### src/rtl/alu_defs_pkg.sv
// Shared definitions for the ALU arbiter: opcode encodings, FSM states and
// the legal-opcode check used when an operation is accepted.
package alu_defs;

  localparam logic [3:0] ALU_AND = 4'b0000;
  localparam logic [3:0] ALU_OR  = 4'b0001;
  localparam logic [3:0] ALU_ADD = 4'b0010;
  localparam logic [3:0] ALU_SUB = 4'b0110;
  localparam logic [3:0] ALU_NOR = 4'b1100;
  localparam logic [3:0] ALU_XOR = 4'b1101;

  typedef enum logic [1:0] {
    IDLE = 2'd0,
    EXEC = 2'd1,
    RESP = 2'd2
  } state_t;

  function automatic logic alu_op_legal(input logic [3:0] op);
    case (op)
      ALU_AND, ALU_OR, ALU_ADD, ALU_SUB, ALU_NOR, ALU_XOR: return 1'b1;
      default:                                             return 1'b0;
    endcase
  endfunction

endpackage

### src/rtl/rr_arb2.sv
// Two-way round-robin grant. The priority pointer moves to the other
// requester only when a grant is actually accepted.
module rr_arb2 (
  input  logic       clk,
  input  logic       rst,
  input  logic [1:0] req,
  input  logic       en,
  output logic [1:0] gnt,
  output logic       gnt_id,
  output logic       accept
);

  logic prio;

  always_comb begin
    gnt_id = 1'b0;
    case (req)
      2'b10:   gnt_id = 1'b1;
      2'b11:   gnt_id = prio;
      default: gnt_id = 1'b0;
    endcase
    gnt = 2'b00;
    if (en && |req) gnt = gnt_id ? 2'b10 : 2'b01;
    accept = |(gnt & req);
  end

  always_ff @(posedge clk) begin
    if (rst)         prio <= 1'b0;
    else if (accept) prio <= ~gnt_id;
  end

endmodule

### src/rtl/alu_arbiter.sv
// Shares one external ALU between two requesters: accept one op, drive it
// to the ALU for a cycle, then hold the captured result until consumed.
module alu_arbiter
  import alu_defs::*;
#(
  parameter int WIDTH = 32,
  parameter int OPW   = 4
) (
  input  logic             clk,
  input  logic             rst,
  input  logic             req0_valid,
  input  logic [OPW-1:0]   req0_op,
  input  logic [WIDTH-1:0] req0_A,
  input  logic [WIDTH-1:0] req0_B,
  output logic             req0_ready,
  input  logic             req1_valid,
  input  logic [OPW-1:0]   req1_op,
  input  logic [WIDTH-1:0] req1_A,
  input  logic [WIDTH-1:0] req1_B,
  output logic             req1_ready,
  output logic [WIDTH-1:0] alu_A,
  output logic [WIDTH-1:0] alu_B,
  output logic [OPW-1:0]   alu_op,
  input  logic [WIDTH-1:0] alu_dout,
  input  logic             alu_zero,
  output logic             rsp_valid,
  output logic             rsp_id,
  output logic [WIDTH-1:0] rsp_dout,
  output logic             rsp_zero,
  output logic             rsp_err,
  input  logic             rsp_ready
);

  state_t           state;
  logic [1:0]       gnt;
  logic             gnt_id, accept;
  logic             gnt_id_q, err_q;
  logic [OPW-1:0]   sel_op;
  logic [WIDTH-1:0] sel_A, sel_B;

  rr_arb2 u_arb (
    .clk    (clk),
    .rst    (rst),
    .req    ({req1_valid, req0_valid}),
    .en     (state == IDLE),
    .gnt    (gnt),
    .gnt_id (gnt_id),
    .accept (accept)
  );

  assign req0_ready = gnt[0];
  assign req1_ready = gnt[1];

  always_comb begin
    sel_op = gnt_id ? req1_op : req0_op;
    sel_A  = gnt_id ? req1_A  : req0_A;
    sel_B  = gnt_id ? req1_B  : req0_B;
  end

  always_ff @(posedge clk) begin
    if (rst) begin
      state     <= IDLE;
      alu_A     <= '0;
      alu_B     <= '0;
      alu_op    <= '0;
      gnt_id_q  <= 1'b0;
      err_q     <= 1'b0;
      rsp_valid <= 1'b0;
      rsp_id    <= 1'b0;
      rsp_dout  <= '0;
      rsp_zero  <= 1'b0;
      rsp_err   <= 1'b0;
    end else begin
      case (state)
        IDLE: if (accept) begin
          alu_A    <= sel_A;
          alu_B    <= sel_B;
          alu_op   <= sel_op;
          gnt_id_q <= gnt_id;
          err_q    <= ~alu_op_legal(sel_op);
          state    <= EXEC;
        end
        EXEC: begin
          // Illegal ops report a clean zero result rather than ALU garbage.
          rsp_id    <= gnt_id_q;
          rsp_err   <= err_q;
          rsp_dout  <= err_q ? '0 : alu_dout;
          rsp_zero  <= err_q ? 1'b0 : alu_zero;
          rsp_valid <= 1'b1;
          state     <= RESP;
        end
        RESP: if (rsp_ready) begin
          rsp_valid <= 1'b0;
          state     <= IDLE;
        end
        default: state <= IDLE;
      endcase
    end
  end

endmodule

### config.mk
export PLATFORM = ihp-sg13g2
export DESIGN_NAME = alu_arbiter
export DESIGN_NICKNAME = d
export VERILOG_FILES = /design/src/rtl/alu_defs_pkg.sv /design/src/rtl/rr_arb2.sv /design/src/rtl/alu_arbiter.sv
export SDC_FILE = /design/constraint.sdc
export NUM_CORES = 1
export LEC_CHECK = 0
export BUFFER_PORTS_ARGS = -buffer_cell sg13g2_buf_2
export CAP_MARGIN = 15
export CORE_MARGIN = 20
export CORE_UTILIZATION = 45
export CTS_CLUSTER_SIZE = 4
export DETAILED_ROUTE_END_ITERATION = 7
export GPL_ROUTABILITY_DRIVEN = 0
export PLACE_DENSITY = 0.78
export SLEW_MARGIN = 40
export SYNTH_ARGS = -nofsm -noshare
export SYNTH_HDL_FRONTEND = slang
export SYNTH_HIERARCHICAL = 1
export SYNTH_SLANG_ARGS = --single-unit
### constraint.sdc
create_clock -name clk -period 0.9 [get_ports clk]
set_input_delay 0.18 -clock clk [delete_from_list [all_inputs] [get_ports clk]]
set_output_delay 0.18 -clock clk [all_outputs]
set_load 0.01 [all_outputs]
### ihp-sg13g2_excerpts/config.mk
# Some lines of ihp-sg13g2/config.mk
# The design's config.mk overrides what is set with ?=.
export DONT_USE_CELLS += \
sg13g2_lgcp_1 \
sg13g2_sighold \
sg13g2_slgcp_1 \
sg13g2_dfrbp_2
export MIN_ROUTING_LAYER    ?= Metal2
export MAX_ROUTING_LAYER    ?= Metal5
### ihp-sg13g2_excerpts/tech.lef
# Some lines of ihp-sg13g2/lef/sg13g2_tech.lef
LAYER Metal2
  TYPE ROUTING ;
  DIRECTION VERTICAL ;
  PITCH 0.48 ;
  WIDTH 0.20 ;
END Metal2
LAYER Metal3
  TYPE ROUTING ;
  DIRECTION HORIZONTAL ;
  PITCH 0.42 ;
  WIDTH 0.20 ;
END Metal3
LAYER Metal4
  TYPE ROUTING ;
  DIRECTION VERTICAL ;
  PITCH 0.48 ;
  WIDTH 0.20 ;
END Metal4
LAYER Metal5
  TYPE ROUTING ;
  DIRECTION HORIZONTAL ;
  PITCH 0.42 ;
  WIDTH 0.20 ;
END Metal5
# Some lines of ihp-sg13g2/lef/sg13g2_stdcell.lef
SITE CoreSite
  CLASS CORE ;
  SIZE 0.48 BY 3.78 ;
END CoreSite
### ihp-sg13g2_excerpts/setRC.tcl
# Some lines of ihp-sg13g2/setRC.tcl
# Resistance in kohm and capacitance in pF, per um of wire. Final timing uses extracted values instead.
set_layer_rc -layer Metal2 -resistance 2.53519E-03 -capacitance 1.69121E-04
set_layer_rc -layer Metal3 -resistance 1.54329E-03 -capacitance 1.82832E-04
set_layer_rc -layer Metal4 -resistance 6.31424E-04 -capacitance 1.66454E-04
set_layer_rc -layer Metal5 -resistance 6.84051E-04 -capacitance 8.57431E-05
set_wire_rc -signal -resistance 2.07259E-03 -capacitance 1.73072E-04
set_wire_rc -clock -resistance 2.48603E-03 -capacitance 1.44812E-04
### ihp-sg13g2_excerpts/cells.lib
/* Excerpt of the cell library that the flow read, with its values unchanged. Cells: for some kinds
   of gate, the type with the most instances after synthesis. Some cells of the worst setup path
   after layout are included. Some of that path's arcs have their delay table, with only the index
   points near the path's slews and loads. Of an arc's conditions, only those that set its delay on
   the path are kept. Other cells, attributes and tables are omitted. */
/* ihp-sg13g2/lib/sg13g2_stdcell_typ_1p20V_25C.lib */
library (sg13g2_stdcell_typ_1p20V_25C) {
  delay_model : table_lookup;
  capacitive_load_unit (1,pf);
  leakage_power_unit : "1pW";
  time_unit : "1ns";
  voltage_unit : "1V";
  nom_temperature : 25;
  nom_voltage : 1.2;
  operating_conditions (sg13g2_stdcell_typ_1p20V_25C) {
    process : 1;
    temperature : 25;
    voltage : 1.2;
  }
  lu_table_template (TIMING_DELAY_7x7ds1) {
    variable_1 : input_net_transition;
    variable_2 : total_output_net_capacitance;
  }
  cell (sg13g2_a21oi_2) {
    area : 14.5152;
    pin (Y) {
      direction : "output";
      function : "!((A1*A2)+B1)";
      max_capacitance : 0.6;
      timing () {
        related_pin : "B1";
        timing_sense : negative_unate;
        timing_type : combinational;
        when : "(A1 * !A2)";
        cell_rise (TIMING_DELAY_7x7ds1) {
          index_1 ("0.0186, 0.0966");
          index_2 ("0.001, 0.0468, 0.078");
          values ( \
            "0.0401992, 0.177198, 0.267732", \
            "0.0660543, 0.212434, 0.303201" \
          );
        }
      }
    }
    pin (A1) {
      direction : "input";
      capacitance : 0.00581304;
      rise_capacitance : 0.00575811;
      fall_capacitance : 0.00586796;
    }
    pin (A2) {
      direction : "input";
      capacitance : 0.00608028;
      rise_capacitance : 0.00617136;
      fall_capacitance : 0.0059892;
    }
    pin (B1) {
      direction : "input";
      capacitance : 0.00564011;
      rise_capacitance : 0.00578165;
      fall_capacitance : 0.00549856;
    }
  }
  cell (sg13g2_buf_2) {
    area : 9.072;
    pin (X) {
      direction : "output";
      function : "A";
      max_capacitance : 0.6;
      timing () {
        related_pin : "A";
        timing_sense : positive_unate;
        timing_type : combinational;
        cell_rise (TIMING_DELAY_7x7ds1) {
          index_1 ("0.0186, 0.0966");
          index_2 ("0.001, 0.0468, 0.078");
          values ( \
            "0.0560683, 0.126202, 0.169967", \
            "0.0935084, 0.164723, 0.20844" \
          );
        }
      }
    }
    pin (A) {
      direction : "input";
      capacitance : 0.00261926;
      rise_capacitance : 0.002663;
      fall_capacitance : 0.00257552;
    }
  }
  cell (sg13g2_dfrbpq_1) {
    area : 48.9888;
    cell_leakage_power : 510.516;
    pin (Q) {
      direction : "output";
      function : "IQ";
      max_capacitance : 0.3;
    }
    pin (CLK) {
      direction : "input";
      capacitance : 0.00276968;
      rise_capacitance : 0.00296935;
      fall_capacitance : 0.00253673;
    }
    pin (D) {
      direction : "input";
      capacitance : 0.00141962;
      rise_capacitance : 0.00140953;
      fall_capacitance : 0.00142972;
    }
    pin (RESET_B) {
      direction : "input";
      capacitance : 0.00508666;
      rise_capacitance : 0.00509659;
      fall_capacitance : 0.00507838;
    }
    ff (IQ,IQN) {
      clear : "RESET_B'";
      clocked_on : "CLK";
      next_state : "D";
    }
  }
  cell (sg13g2_dfrbpq_2) {
    area : 50.8032;
    pin (Q) {
      direction : "output";
      function : "IQ";
      max_capacitance : 0.6;
      timing () {
        related_pin : "CLK";
        timing_sense : non_unate;
        timing_type : rising_edge;
        cell_fall (TIMING_DELAY_7x7ds1) {
          index_1 ("0.0186, 0.0966, 0.174");
          index_2 ("0.001, 0.0468");
          values ( \
            "0.166796, 0.229169", \
            "0.204373, 0.266674", \
            "0.229688, 0.291984" \
          );
        }
      }
    }
    pin (CLK) {
      direction : "input";
      capacitance : 0.00277906;
      rise_capacitance : 0.00297907;
      fall_capacitance : 0.00254571;
    }
    pin (D) {
      direction : "input";
      capacitance : 0.00142328;
      rise_capacitance : 0.00141333;
      fall_capacitance : 0.00143324;
    }
    pin (RESET_B) {
      direction : "input";
      capacitance : 0.00513072;
      rise_capacitance : 0.00514108;
      fall_capacitance : 0.00512209;
    }
    ff (IQ,IQN) {
      clear : "RESET_B'";
      clocked_on : "CLK";
      next_state : "D";
    }
  }
  cell (sg13g2_mux2_1) {
    area : 18.144;
    cell_leakage_power : 246.339;
    pin (X) {
      direction : "output";
      function : "(!S*A0)+(S*A1)";
      max_capacitance : 0.3;
    }
    pin (A0) {
      direction : "input";
      capacitance : 0.00278055;
      rise_capacitance : 0.00282301;
      fall_capacitance : 0.00273808;
    }
    pin (A1) {
      direction : "input";
      capacitance : 0.00288461;
      rise_capacitance : 0.0029269;
      fall_capacitance : 0.00284232;
    }
    pin (S) {
      direction : "input";
      capacitance : 0.00505031;
      rise_capacitance : 0.00509659;
      fall_capacitance : 0.00500403;
    }
  }
  cell (sg13g2_nand2_2) {
    area : 10.8864;
    pin (Y) {
      direction : "output";
      function : "!(A*B)";
      max_capacitance : 0.6;
      timing () {
        related_pin : "B";
        timing_sense : negative_unate;
        timing_type : combinational;
        cell_fall (TIMING_DELAY_7x7ds1) {
          index_1 ("0.0186, 0.0966, 0.174");
          index_2 ("0.001, 0.0468");
          values ( \
            "0.0335398, 0.133185", \
            "0.0573555, 0.170153", \
            "0.0707263, 0.201703" \
          );
        }
      }
    }
    pin (A) {
      direction : "input";
      capacitance : 0.00559162;
      rise_capacitance : 0.00568422;
      fall_capacitance : 0.00549903;
    }
    pin (B) {
      direction : "input";
      capacitance : 0.00571313;
      rise_capacitance : 0.00595231;
      fall_capacitance : 0.00547395;
    }
  }
  cell (sg13g2_nor2_2) {
    area : 10.8864;
    cell_leakage_power : 165.861;
    pin (Y) {
      direction : "output";
      function : "!(A+B)";
      max_capacitance : 0.3;
      timing () {
        related_pin : "A";
        timing_sense : negative_unate;
        timing_type : combinational;
        cell_rise (TIMING_DELAY_7x7ds1) {
          index_1 ("0.0186, 0.0966, 0.174");
          index_2 ("0.001, 0.0234");
          values ( \
            "0.0393946, 0.106203", \
            "0.0627281, 0.136898", \
            "0.0745904, 0.16073" \
          );
        }
      }
    }
    pin (A) {
      direction : "input";
      capacitance : 0.00580332;
      rise_capacitance : 0.0057576;
      fall_capacitance : 0.00584904;
    }
    pin (B) {
      direction : "input";
      capacitance : 0.00560432;
      rise_capacitance : 0.00575112;
      fall_capacitance : 0.00545751;
    }
  }
}
The excerpt's cells in the synthesized netlist
Cells by type: dfrbpq_1 (count 109, area 5339.8 um^2); mux2_1 (count 70, area 1270.1 um^2); nor2_2 (count 69, area 751.2 um^2); buf_2 (count 8, area 72.6 um^2); a21oi_2 (count 1, area 14.5 um^2); nand2_2 (count 1, area 10.9 um^2); other types (21) (count 314, area 3788.4 um^2); total (count 572, area 11247.4 um^2).

Worst setup path after layout, arc by arc
Loads are pin plus wire capacitance. Wire resistance can move a delay away from a plain table lookup.

Path type: reg2out. Clock arrival at the launching flip-flop: 0.2967 ns.

Arc by arc: dfrbpq_2 (pins CLK->Q, edges rise->fall, wire delay to the input 0.0000 ns, input slew 0.0296 ns, load 0.0100 pF, arc delay 0.1843 ns); nor2_2 (pins A->Y, edges fall->rise, wire delay to the input 0.0000 ns, input slew 0.0291 ns, load 0.0184 pF, arc delay 0.0949 ns); buf_2 (pins A->X, edges rise->rise, wire delay to the input 0.0004 ns, input slew 0.0918 ns, load 0.0146 pF, arc delay 0.1123 ns); nand2_2 (pins B->Y, edges rise->fall, wire delay to the input 0.0001 ns, input slew 0.0424 ns, load 0.0064 pF, arc delay 0.0530 ns); a21oi_2 (pins B1->Y, edges fall->rise, wire delay to the input 0.0000 ns, input slew 0.0414 ns, load 0.0068 pF, arc delay 0.0656 ns); buf_2 (pins A->X, edges rise->rise, wire delay to the input 0.0001 ns, input slew 0.0564 ns, load 0.0189 pF, arc delay 0.1016 ns).

Data arrival time: 0.9096 ns. Required time: 0.7200 ns. Path slack: -0.1896 ns.

==> flow_metrics.tcl <==
set metrics [dict create \
    die-height_um 198 \
    wire_length_of_the_first_global_routing_pass_um 40600 \
    timing.final.crit_period_ps 1090 \
    clk-insertion-delay-late_ps 300 \
    fp.coreArea_um2 24500 \
    postSynthRegisterBits 109 \
    synthMuxAreaShare 0.113 \
    critical_path.most_common_cell "buf_2" \
    cts_tree "done" \
    grt_antenna_before_repair 0 \
    synth_area_per_cell_um2 19.7 \
    final.setup_skew_ps 4.79 \
    placement.io_buffers 279 \
    wirelength_metal2_um 15100 \
    hold_path_class "in2reg" \
    finalNetCount 1220 \
    synth.yosys.warnings 4 \
    count_of_unresolved_drc_violations_after_routing 0 \
    fin_crit_share 1.21 \
    swShare 0.226 \
    drt_pass1_iterations 4 \
    synth_cells 572 \
    cell_count_after_placement 1008 \
    io-pin-count 280 \
    critical_path_required_ps 720 \
    critPathMaxStageDelay_ps 180 \
    power.share.sequential 0.450 \
    antenna-diode-count 0 \
    yosys-top-cells-area "dfrbpq_1 (47%), mux2_1 (11%), nor3_2 (9.9%), nor2_2 (6.7%), nor2_1 (4.5%)" \
    slew-limit-headroom 0.913 \
    final.setup.tns_ps -8150 \
    switching_power_mw 3.96 \
    grt_overflow 0 \
    drv_fanout 1 \
    p_leak_nw 615 \
    critPathBufInv 2 \
    status "finished, violations left" \
    setup.worst_path.start_class "register" \
    via_count_of_the_first_global_routing_pass 5791 \
    areaGrowthSynthToFinish_pct 54.0 \
    detailroute.via_count 5168 \
    timing.setup.critical_path_class "reg2out" \
    grt_start_max_net_pins 17 \
    synth-seq-area-share 0.475 \
    crit_fanout 3 \
    hold_viol_final 0 \
    drtIter0Drc 195 \
    vias_per_cell 4.88 \
    place.detailed.hpwl_um 22300 \
    cts.reportedPaths.clkPinSlew_ps 30 \
    start_util 0.460 \
    total_power_draw_mw 17.5 \
    wl_um 27400 \
    global_route.usage.total 0.0917 \
    timing.fmax_ghz 0.918 \
    p_int_mw 13.5 \
    clkSinkCount 109 \
    detailedPlace.worstSlack_ps -398 \
    layout_setup_ws_ps -190 \
    std_cell_rows 41 \
    post_synthesis_xor_xnor_area_fraction 0 \
    max-vdd-ir-drop_mv 14.8 \
    synthDistinctLibCells 27 \
    horizontal_die_dimension_um 198 \
    timing.critical_path.max_delay_family "buffers and inverters" \
    finalMaxSlewViolations 0 \
    final_core_util 0.708 \
    metal3_wirelength_um 12100 \
    cts_max_path_buffers 2 \
    floorplan.tapcells 0 \
    mappedNetlistArea_um2 11200 \
    fin_area_um2 17300 \
    area_share_of_the_leading_cell_type_in_the_synthesized_netlist 0.475 \
    count_of_final_setup_violators 88 \
    critPathSlowestCell "dfrbpq_2" \
    cp_cell_sequence "nor2_2, buf_2, nand2_2, a21oi_2, buf_2" \
    netlist.top_cell.by_area "dfrbpq_1" \
    main_combinational_cell_family_by_area_after_synthesis "simple AND/OR/NAND/NOR gates" \
    p_per_area_nw_per_um2 1010 \
    power_share_of_the_combinational_group 0.308 \
    final_cells 1058 \
    transition_time_at_the_pin_with_the_least_slew_margin_ps 218 \
    clockRootBuffer "buf_8" \
    violated_checks "max-fanout violations, negative setup slack" \
    worstPathArrival_ps 910 \
    synth_simple_gate_area_frac 0.286 \
    route.antenna.remaining_nets 0 \
    share_clk_of_total_power 0.241 \
    worstSetupEndpointType "output pin" \
    grt_setup_unrepaired "true" \
    finalHoldWorstSlack_ps 54.1 \
    wl_per_cell_um 25.9 \
    hold_buffers 0 \
    max_cap_viol_count 0 \
    cts_made_buffers 17 \
    cts_max_level 4 \
    synth_compound_gate_area_share 0.0386 \
    drive_above_1_share 0.563 \
    routed-wl-metal4_um 246 \
    dr.max_layer_used "Metal4" \
    dpl_cell_area_um2 15200 \
    dieArea_um2 39200 \
]
-- layer usage --
metal / global-route usage / vias up
Metal2: 0.227 / 2243
Metal1: - / 2878
Metal5: 0 / -
Metal4: 0 / 0
Metal3: 0.149 / 47
-- final timing paths --
path | start | to | slack, ps | cells after the start
worst max-delay path | state[0]$_SDFFE_PP0P_ | req0_ready | -190 | 5
worst min-delay path | alu_dout[23] | rsp_dout[23]$_SDFFE_PP0P_ | 50 | 3
worst max register to register | state[0]$_SDFFE_PP0P_ | alu_B[2]$_SDFFE_PP0P_ | -140 | 9
worst min register to register | rsp_dout[30]$_SDFFE_PP0P_ | rsp_dout[30]$_SDFFE_PP0P_ | 290 | 2
-- state kept, by name (all words and copies together) (netlist names) --
name and flops:
err_q 1, rsp_dout 32, alu_op 4, gnt_id_q 1
rsp_id 1, alu_B 32, u_arb/prio 1, alu_A 32
state 2, rsp_zero 1, rsp_valid 1, rsp_err 1
-- area by class of cell --
cell class	instances	area [um2]
timing repair buffer	396	5120
clock inverter	3	16.3
inverter	3	16.3
sequential	109	5340
clock buffer	28	829
multi-input combinational	410	5200
fill	1092	7150
tie	109	791
-- cells in the mapped netlist --
cell type,number
nand2b_1,3
a22oi_1,1
nor2b_1,1
and2_2,1
nand3b_1,34
o21ai_1,4
mux2_1,70
buf_4,10
a21oi_2,1
buf_8,13
nand2_1,40
nor3_1,1
buf_2,8
a21oi_1,41
nor2_2,69
and2_1,2
buf_16,8
nor2b_2,1
tiehi,2
inv_1,3
nor2_1,69
or3_1,1
and3_1,2
nand2_2,1
nor3_2,68
buf_1,9
dfrbpq_1,109
-- kinds of logic (layout without fill, tap and decap cells) --
group,Yosys count,after routing
AO/OA/AOI/OAI,47,47
buffers and inverters,51,430
flip-flops,109,109
multiplexers,70,70
other,2,109
AND/OR/NAND/NOR,293,293
-- layout by cell type, fill, tap and decap left out, drive strengths merged --
cell,n
or3,1
nor2b,2
o21ai,4
tiehi,109
a22oi,1
mux2,70
buf,424
nand3b,34
nand2b,3
and3,2
dfrbpq,109
nor2,138
inv,6
nand2,41
nor3,69
a21oi,42
and2,3
-- what timing repair did --
item	CTS	global route
pin swaps	90	34
gates resized for setup	82	23
endpoints found under the hold margin	0	0
endpoints found under the setup margin	106	109
setup buffers	16	4
-- worst reg2reg max path, delay by kind of cell (launching register included) --
kind,cells,stage delay (ps)
and+or+nand+nor,4,360
buffers and inverters,4,300
DFF,1,180
AOI/OAI and AO/OA,1,70
-- power groups by stage --
| stage | logic [mW] | registers [mW] | clock network (mW) |
|---|---|---|---|
| floorplan | 2.74 | 8.03 | 0 |
| global placement | 4.11 | 7.92 | 0 |
| detailed placement | 4.16 | 7.95 | 0 |
| CTS | 5.13 | 7.89 | 4.32 |
| global route | 5.74 | 7.95 | 4.49 |
| finish | 5.39 | 7.88 | 4.23 |
Note: power is estimated with default switching activity, not from simulation.
